[src/rtl/mydesign_expect_pipe.sv]
// Delay line carrying {valid, a, b, expected} alongside the operator under test.
// Latency: LATENCY cycles; LATENCY=0 is a combinational passthrough.
// Backpressure: none; shifts every cycle, synchronous clear drops all valids.
module mydesign_expect_pipe #(
  parameter int LATENCY = 1,
  parameter int W       = 12
) (
  input  logic         clk_ci,
  input  logic         clr_i,
  input  logic         in_vld_i,
  input  logic [W-1:0] in_dat_i,
  output logic         out_vld_o,
  output logic [W-1:0] out_dat_o
);

  // At least one stage exists so the storage is always well-formed.
  localparam int DEPTH = (LATENCY > 0) ? LATENCY : 1;

  logic         vld_q [DEPTH];
  logic         vld_d [DEPTH];
  logic [W-1:0] dat_q [DEPTH];
  logic [W-1:0] dat_d [DEPTH];

  // Next stage contents: new entry at stage 0, everything else moves up one.
  always_comb begin
    vld_d[0] = in_vld_i;
    dat_d[0] = in_dat_i;
    for (int i = 1; i < DEPTH; i++) begin
      vld_d[i] = vld_q[i-1];
      dat_d[i] = dat_q[i-1];
    end
  end

  // Stage registers; clear wipes in-flight entries so nothing stale is compared.
  always_ff @(posedge clk_ci) begin
    for (int i = 0; i < DEPTH; i++) begin
      if (clr_i) begin
        vld_q[i] <= 1'b0;
        dat_q[i] <= '0;
      end else begin
        vld_q[i] <= vld_d[i];
        dat_q[i] <= dat_d[i];
      end
    end
  end

  assign out_vld_o = (LATENCY == 0) ? in_vld_i : vld_q[DEPTH-1];
  assign out_dat_o = (LATENCY == 0) ? in_dat_i : dat_q[DEPTH-1];

endmodule

[config.mk]
export PLATFORM = asap7
export DESIGN_NAME = mydesign_expect_pipe
export DESIGN_NICKNAME = d
export VERILOG_FILES = /design/src/rtl/mydesign_expect_pipe.sv
export SDC_FILE = /design/constraint.sdc
export NUM_CORES = 1
export LEC_CHECK = 0
export BUFFER_PORTS_ARGS = -buffer_cell BUFx2_ASAP7_75t_R
export CORE_AREA = 2.5 2.5 6.6 6.8
export CORNER = TC
export CTS_BUF_LIST = BUFx4_ASAP7_75t_R BUFx8_ASAP7_75t_R
export DETAILED_ROUTE_END_ITERATION = 12
export DIE_AREA = 0 0 9.1 9.3
export PLACE_DENSITY = 0.83
export SETUP_SLACK_MARGIN = 10.0
export SYNTH_ARGS = -nofsm -noshare
export SYNTH_HDL_FRONTEND = slang
export SYNTH_SLANG_ARGS = --single-unit
[constraint.sdc]
# times in ps, capacitances in fF
create_clock -name clk_ci -period 90 [get_ports clk_ci]
set_clock_uncertainty 15 [all_clocks]
set_input_delay 18 -clock clk_ci [delete_from_list [all_inputs] [get_ports clk_ci]]
set_output_delay 18 -clock clk_ci [all_outputs]
set_load 3 [all_outputs]
==> results of run 1 <==
[cell families after synthesis]
group	Yosys count
flip-flops	13
AND/OR/NAND/NOR	13
buffers and inverters	15
[worst min path at each step]
stage | startpoint | end | slack, ps | cells past startpoint
CTS | clr_i | dat_q[0][8] | -5 | 3
finish | clr_i | dat_q[0][3] | -3 | 3
floorplan | in_dat_i[0] | dat_q[0][0] | 8 | 1
global route | clr_i | dat_q[0][3] | -4 | 3
global placement | in_dat_i[5] | dat_q[0][5] | 25 | 2
detailed placement | in_dat_i[10] | dat_q[0][10] | 25 | 2
[cell type report]
type	instances	area, um2	area share [%]
timing repair buffer	62	5.47	41.4
clock buffer	4	0.408	3.09
multi-input combinational	13	1.72	13.0
inverter	14	0.948	7.17
sequential	13	3.79	28.7
tap	30	0.875	6.62
[sequential cells by signal, indices dropped and copies added (netlist names)]
signal  flops
dat_q      12
vld_q       1
[layout by cell type (no fill, tap or decap)]
cell	n
AND2x4	10
BUFx2	49
BUFx6f	13
AND2x2	3
DFFHQNx1	13
BUFx4	4
INVx2	13
INVx11	1
[critical path, stage by stage, from the launching register on]
cell,delay (ps)
DFFHQNx1,55
INVx2,13
BUFx6f,18
[power groups by stage]
stage          sequential [mW]  clock [mW]  combinational, mW
2_1_floorplan            0.186           0             0.0351
6_report                 0.181       0.133             0.0966
4_1_cts                  0.181       0.134             0.0953
3_3_place_gp             0.186           0             0.0555
5_1_grt                  0.181       0.140              0.100
3_5_place_dp             0.186           0             0.0563
[layer usage]
layer  vias to the layer above  GRT usage, %
M1                         237             -
M3                          33          5.86
M4                          22          1.24
M6                           0             0
M5                           2          2.77
M7                           -             0
M2                         284          5.00
[metrics by stage]
| stage | setup slack [ps] | hold slack, ps | power (mW) |
|---|---|---|---|
| after CTS | -75.9 | -5.26 | 0.410 |
| after global routing | -80.6 | -4.27 | 0.422 |
| after global placement | -23.6 | 25.0 | 0.242 |
| final | -78.3 | -3.33 | 0.410 |
| after detailed placement | -26.0 | 25.2 | 0.243 |
| after floorplan | -5.90 | 7.74 | 0.221 |
[timing repair]
item | CTS | global route
resized for setup | 26 | 0
hold buffers | 34 | 1
endpoints found under the hold margin | 13 | 5
setup buffers | 0 | 0
endpoints found under the setup margin | 13 | 13
==> run metrics, run 1 <==
status complete, but fails checks; failing checks negative hold slack, negative setup slack; sequential power share approximately 44%; worst vdd ir just under 0.01 V; Clock Sinks 13; Vias approximately 580; Clock Path Buffers 2; M4 Wirelength about 19 um; syn avg cell area 0.156 um2; port buffer count 27; Die ar. 84.6 um2; largest family of logic cells by synthesized area simple AND/OR/NAND/NOR gates; Inst Count DP 97; post-synth top area share about three fifths; post-synthesis cell type count 6; Non-Filler Instances between 100 and 150; Hold WS -3.33 ps; crit path from dat_q[0][7]; Pleak between 10 and 15 nW; Routability Congestion roughly 0.44; Top FF cell, synth DFFHQNx1; Adder-Cell Fraction of Synth Area 0%; Setup crit end kind output pin; CTS clk-pin slew, worst paths 17 ps; XOR/XNOR share of the synthesized area 0%; starting density of the core between 30% and 40%; CP startpoint kind register; # IOs 28; Synth area leader DFFHQNx1; total gr overflow 0; post-synthesis async set-or-reset flop share 0%; Fillers between 60 and 70; Worst Setup EP out_dat_o[7]; First DRT Iteration DRCs 0; Final period util 187%; Pint 0.318 mW; die height between 9 and 10 um; row count 15; most frequent cells after synthesis DFFHQNx1, INVx1, AND2x4; Layout area overhead 106%; final worst path period need between 150 and 200 ps; CTS Root Cell BUFx4; worst hold path class input port to register; setup TNS -968 ps; number of max-cap violations 0; WL M2 67 um; area post-placement ~9.3 um2; worst slew pin tran between 30 and 40 ps; WP data required between 50 and 60 ps; Critical Path AT roughly 140 ps; core area between 15 and 20 um2; Ys Warns 1; htree depth 1; diode count 0; Die Wd slightly above 9 um; Hold Violations, Final 4; Max Freq about 6000 MHz; top cells by area, synth DFFHQNx1, AND2x4, INVx1, AND2x2, BUFx12f; Slew HR 89.7%; DRC 0; post-synthesis net count 56; Sw Pwr about 0.093 mW; simple-gate share of the synthesized area a little over a quarter; nets@finish between 100 and 150; DP Wirelength ~130 um; area fraction in compound gates after synthesis 0%; worst-path fanout max 1; Wirelength per Cell about 1.5 um; TritonCTS clock tree built; Slew Viols, Final 0; GR Util All Layers between 3 and 4%; DRT Wirelength about 200 um; 1st-pass router iterations 1; final core utilization between 80% and 90%; Final Cell Area 13.2 um2; Clk network pwr share 32.3%; power share of the combinational group 23.5%; # setup viols final 13; CTS buffer count 3; Cells after Synth 41; setup slack after layout -78.3 ps; WS Path Type register to output pin; Seq cells post-synth 13; Mapped Area about 6.4 um2; DR vias/cell between 4 and 5; largest net degree at the start of global routing 14; vias in the first global route around 590; sw frac between 20% and 30%; post-route ant nets 0; RSZ-0062 raised after global routing yes; power per cell area between 30,000 and 40,000 mW/mm2; layout cell share with drive strength beyond 1 between 80% and 90%; M3 Wirelength a little under 90 um; first-pass GRT wire length a little over 300 um; post-synthesis sequential area ratio slightly below 60%
Note: power is estimated with default switching activity, not from simulation.
==> inputs of run 2 (changes only) <==
==> constraint.sdc (replaced) <==
# times in ps, capacitances in fF
create_clock -name clk_ci -period 90 [get_ports clk_ci]
set_clock_uncertainty 15 [all_clocks]
set_input_delay 4.5 -clock clk_ci [delete_from_list [all_inputs] [get_ports clk_ci]]
set_output_delay 4.5 -clock clk_ci [all_outputs]
set_load 3 [all_outputs]
==> run metrics, run 2 (synthesized netlist as in run 1, its figures left out) <==
status complete, but fails checks (unchanged); failing checks negative hold slack, negative setup slack (unchanged); CP Buf/Inv Count 2 (unchanged); Pleak 13.5 nW (was 13.4 nW); Routability Congestion 0.444 (was 0.443); Clock Sinks 13 (unchanged); number of max-cap violations 0 (unchanged); hold-fix buffers at CTS 39 (was 34); Fillers 74 (was 66); worst-path fanout max 1 (unchanged); htree depth 1 (unchanged); most common cell after layout, fill and taps aside BUFx2 (unchanged); worst vdd ir 0.00920 V (was 0.00974 V); 1st-pass router iterations 1 (unchanged); port buffer count 27 (unchanged); Max Freq 6500 MHz (was 5940 MHz); final worst path period need 154 ps (was 168 ps); CP startpoint kind register (unchanged); layout cell share with drive strength beyond 1 88.2% (was 87.7%); commonest non-fill, non-tap cells in the layout BUFx2, INVx2, DFFHQNx1, BUFx6f, AND2x4 (unchanged); Clock Path Buffers 2 (unchanged); Layout area overhead 109% (was 106%); crit-path cells INVx2 > BUFx6f (unchanged); row count 15 (unchanged); # setup viols final 13 (unchanged); worst hold path class input port to register (unchanged); GR Util All Layers 3.07% (was 3.03%); # IOs 28 (unchanged); Non-Filler Instances 140 (was 136); DR vias/cell 4.11 (was 4.25); Wirelength per Cell 1.48 um (was 1.46 um); max FFs per register 12 (unchanged); CTS clk-pin slew, worst paths 18 ps (was 17 ps); Slew Viols, Final 0 (unchanged); Hold WS -1.36 ps (was -3.33 ps); Vias 575 (was 578); Final period util 171% (was 187%); largest net degree at the start of global routing 14 (unchanged); DP Wirelength 126 um (was 125 um); Hold Violations, Final 6 (was 4); Die ar. 84.6 um2 (unchanged); Inst Count DP 97 (unchanged); CTS buffer count 3 (unchanged); First DRT Iteration DRCs 0 (unchanged); diode count 0 (unchanged); CP peak stage delay 55 ps (about the same); Critical Path AT 134 ps (was 135 ps); starting density of the core 39.1% (unchanged); die height 9.30 um (unchanged); DRC 0 (unchanged); setup slack after layout -63.8 ps (was -78.3 ps); total gr overflow 0 (unchanged); Setup crit end kind output pin (unchanged); biggest regs dat_q: 12 flops, vld_q: 1 flops (unchanged); power per cell area 31,100 mW/mm2 (about the same); DRT Wirelength 207 um (was 199 um); worst slew pin tran 43.5 ps (was 33.1 ps); Die Wd 9.10 um (unchanged); core area 16.4 um2 (unchanged); Biggest register dat_q (unchanged); WP data required 71 ps (was 57 ps); first-pass GRT wire length 309 um (was 304 um); vias in the first global route 625 (was 586); Slowest-stage cell, CP DFFHQNx1 (unchanged); TritonCTS clock tree built (unchanged); family with the most delay on the worst path flip-flops (unchanged); RSZ-0062 raised after global routing yes (unchanged); nets@finish 126 (was 122); Slew HR 86.4% (was 89.7%); post-route ant nets 0 (unchanged); # Post-CTS Setup Buffers 0 (unchanged); WS Path Type register to output pin (unchanged); CTS Root Cell BUFx4 (unchanged)
==> run 2: changes by cell type in the layout (fill, tap and decap cells not counted), sizes merged <==
cell,delta
BUF,+4
==> run 2: final timing paths <==
kind                         from      endpoint  slack (ps)  cells past startpoint
worst max-delay path  dat_q[0][4]  out_dat_o[4]         -64                      2
worst min-delay path        clr_i  dat_q[0][10]          -1                      4
==> run 2: power by group <==
group | switching, mW | internal [mW] | total, mW
Combinational | 0.0341 | 0.0634 | 0.0975
Clock | 0.0579 | 0.0796 | 0.137
Sequential | 0.00469 | 0.176 | 0.181
Total | 0.0967 | 0.319 | 0.416
==> run 2: area by class of cell <==
type                       count  area, um2  share of cell area (%)
tap                           30      0.875                    6.54
multi-input combinational     13       1.72                    12.9
timing repair buffer          66       5.76                    43.0
inverter                      14      0.831                    6.21
sequential                    13       3.79                    28.3
clock buffer                   4      0.408                    3.05
==> run 2: layer usage <==
layer	global-route usage (%)	wire [um]
M2	4.74	65
M6	0	0
M3	6.69	101
M4	1.19	21
M7	0	0
M5	2.25	18
==> run 2: repair_timing <==
action / in CTS / in global routing
resized for setup: 26 / 0
gates cloned: 0 / 0
hold endpoints to repair: 13 / 1
endpoints found under the setup margin: 13 / 13
==> run 2: metrics by stage <==
step           util [%]  setup TNS [ps]  power (mW)  cell area (um2)  worst slack (ps)
6_report           81.6            -805       0.416             13.4             -63.8
5_1_grt            81.6            -839       0.423             13.4             -67.1
4_1_cts            81.6            -780       0.410             13.4             -61.5
3_5_place_dp       56.0            -289       0.241             9.19             -14.7
3_3_place_gp       56.0            -260       0.240             9.19             -12.9
2_1_floorplan         -               0       0.221             6.60              7.60
==> inputs of run 3 (changes only) <==
--- a/constraint.sdc
+++ b/constraint.sdc
@@ -3,4 +3,4 @@
 set_clock_uncertainty 15 [all_clocks]
 set_input_delay 4.5 -clock clk_ci [delete_from_list [all_inputs] [get_ports clk_ci]]
 set_output_delay 4.5 -clock clk_ci [all_outputs]
-set_load 3 [all_outputs]
+set_load 1 [all_outputs]
==> run metrics, run 3 (synthesized netlist as in run 1, its figures left out) <==
largest net degree at the start of global routing 14 (unchanged); Inst Count DP 97 (unchanged); worst-path fanout max 1 (unchanged); DRC 0 (unchanged); htree depth 1 (unchanged); DR vias/cell 3.81 (was 4.11); die height 9.30 um (unchanged); final worst path period need 148 ps (was 154 ps); worst vdd ir 0.00961 V (was 0.00920 V); CTS buffer count 3 (unchanged); Pint 0.310 mW (was 0.319 mW); sw frac 20.1% (was 23.2%); Final period util 165% (was 171%); row count 15 (unchanged); DP Wirelength 128 um (was 126 um); Vias 534 (was 575); Clk network pwr share 33.8% (was 33.1%); Slew Viols, Final 0 (unchanged); sequential power share 46.2% (was 43.5%); Biggest register dat_q (unchanged); max FFs per register 12 (unchanged); Setup crit end kind output pin (unchanged); most common cell after layout, fill and taps aside BUFx2 (unchanged); CP Buf/Inv Count 2 (unchanged); setup TNS -726 ps (was -805 ps); biggest regs dat_q: 12 flops, vld_q: 1 flops (unchanged); Hold WS 0.118 ps (was -1.36 ps); family with the most delay on the worst path flip-flops (unchanged); nets@finish 126 (unchanged); status complete, but fails checks (unchanged); Slowest-stage cell, CP DFFHQNx1 (unchanged); layout cell share with drive strength beyond 1 76.4% (was 88.2%); crit-path cells INVx1 > BUFx3 (was INVx2 > BUFx6f); GR Util All Layers 2.68% (was 3.07%); Non-Filler Instances 140 (unchanged); first-pass GRT wire length 272 um (was 309 um); WL M2 51 um (was 65 um); setup slack after layout -58.4 ps (was -63.8 ps); core area 16.4 um2 (unchanged); Clock Path Buffers 2 (unchanged); WP data required 71 ps (about the same); Slew HR 86.5% (was 86.4%); starting density of the core 39.1% (unchanged); final core utilization 75.8% (was 81.6%); Max Used Layer M5 (unchanged); WS Path Type register to output pin (unchanged); commonest non-fill, non-tap cells in the layout BUFx2, INVx1, DFFHQNx1, BUFx3, AND2x4 (was BUFx2, INVx2, DFFHQNx1, BUFx6f, AND2x4); CTS Root Cell BUFx4 (unchanged); number of max-cap violations 0 (unchanged); worst slew pin tran 43.2 ps (was 43.5 ps); Die ar. 84.6 um2 (unchanged); Pleak 11.5 nW (was 13.5 nW); total gr overflow 0 (unchanged); CP startpoint kind register (unchanged); Die Wd 9.10 um (unchanged); First DRT Iteration DRCs 3 (was 0); 1st-pass router iterations 2 (was 1); CTS clk-pin slew, worst paths 16 ps (was 18 ps); Max Freq 6740 MHz (was 6500 MHz); Sw Pwr 0.0781 mW (was 0.0967 mW); power per cell area 31,200 mW/mm2 (was 31,100 mW/mm2); Wirelength per Cell 1.20 um (was 1.48 um); port buffer count 27 (unchanged); Hold Path Depth 4 (unchanged); # setup viols final 13 (unchanged); worst hold path class input port to register (unchanged); CP peak stage delay 53 ps (was 55 ps); failing checks negative setup slack (was negative hold slack, negative setup slack); Hold Path Sink dat_q[0][10] (unchanged); M3 Wirelength 76 um (was 101 um); TritonCTS clock tree built (unchanged); Final Power 0.388 mW (was 0.416 mW); # IOs 28 (unchanged); power share of the combinational group 20.0% (was 23.4%); vias in the first global route 574 (was 625); RSZ-0062 raised after global routing yes (unchanged); Critical Path AT 129 ps (was 134 ps); Hold Violations, Final 0 (was 6); Layout area overhead 93.9% (was 109%); post-route ant nets 0 (unchanged); Routability Congestion 0.440 (was 0.444); Clock Sinks 13 (unchanged); Hold Crit Start clr_i (unchanged); DRT Wirelength 168 um (was 207 um); M4 Wirelength 24 um (was 21 um); diode count 0 (unchanged)
-- run 3: cell types whose count changed in the layout (fill, tap and decap cells not counted) --
cell	previous run	this run
BUFx3	0	13
BUFx6f	13	0
INVx1	0	13
INVx2	13	0
-- run 3: worst max-delay path by stage --
stage / slack, ps / startpoint / endpoint / cells past startpoint
after floorplan: 11 / clr_i / dat_q[0][10] / 3
after global placement: -13 / clr_i / vld_q[0] / 3
after detailed placement: -15 / clr_i / dat_q[0][9] / 3
after CTS: -57 / dat_q[0][2] / out_dat_o[2] / 2
after global routing: -63 / dat_q[0][2] / out_dat_o[2] / 2
final: -58 / dat_q[0][5] / out_dat_o[5] / 2
-- run 3: per-stage QoR --
stage | worst slack, ps | area, um2
after floorplan | 11.3 | 6.42
after global placement | -13.0 | 9.00
after detailed placement | -14.7 | 9.00
after CTS | -57.5 | 12.4
after global routing | -62.8 | 12.4
final | -58.4 | 12.4
-- run 3: what timing repair did --
item / in CTS / in global routing
hold buffers: 39 / 0
gates resized for setup: 13 / 0
setup buffers: 0 / 0
setup endpoints to repair: 13 / 13
endpoints found under the hold margin: 13 / 0
-- run 3: routing by layer --
| layer | track usage, % | up-vias |
|---|---|---|
| M2 | 4.40 | 245 |
| M1 | - | 245 |
| M7 | 0 | - |
| M6 | 0 | 0 |
| M3 | 5.26 | 30 |
| M5 | 2.10 | 0 |
| M4 | 1.39 | 14 |
-- run 3: final cells by class --
type                    count  area, um2
clock buffers               4      0.408
fillers                    84       3.97
inverters                  14      0.642
multi-input cells          13       1.72
flip-flops and latches     13       3.79
well taps                  30      0.875
repair buffers             66       5.00
-- run 3: power groups by stage --
stage	clock network, mW	logic (mW)	registers (mW)
finish	0.131	0.0777	0.179
global route	0.139	0.0819	0.179
CTS	0.132	0.0781	0.179
detailed placement	0	0.0467	0.184
global placement	0	0.0459	0.184
floorplan	0	0.0267	0.184
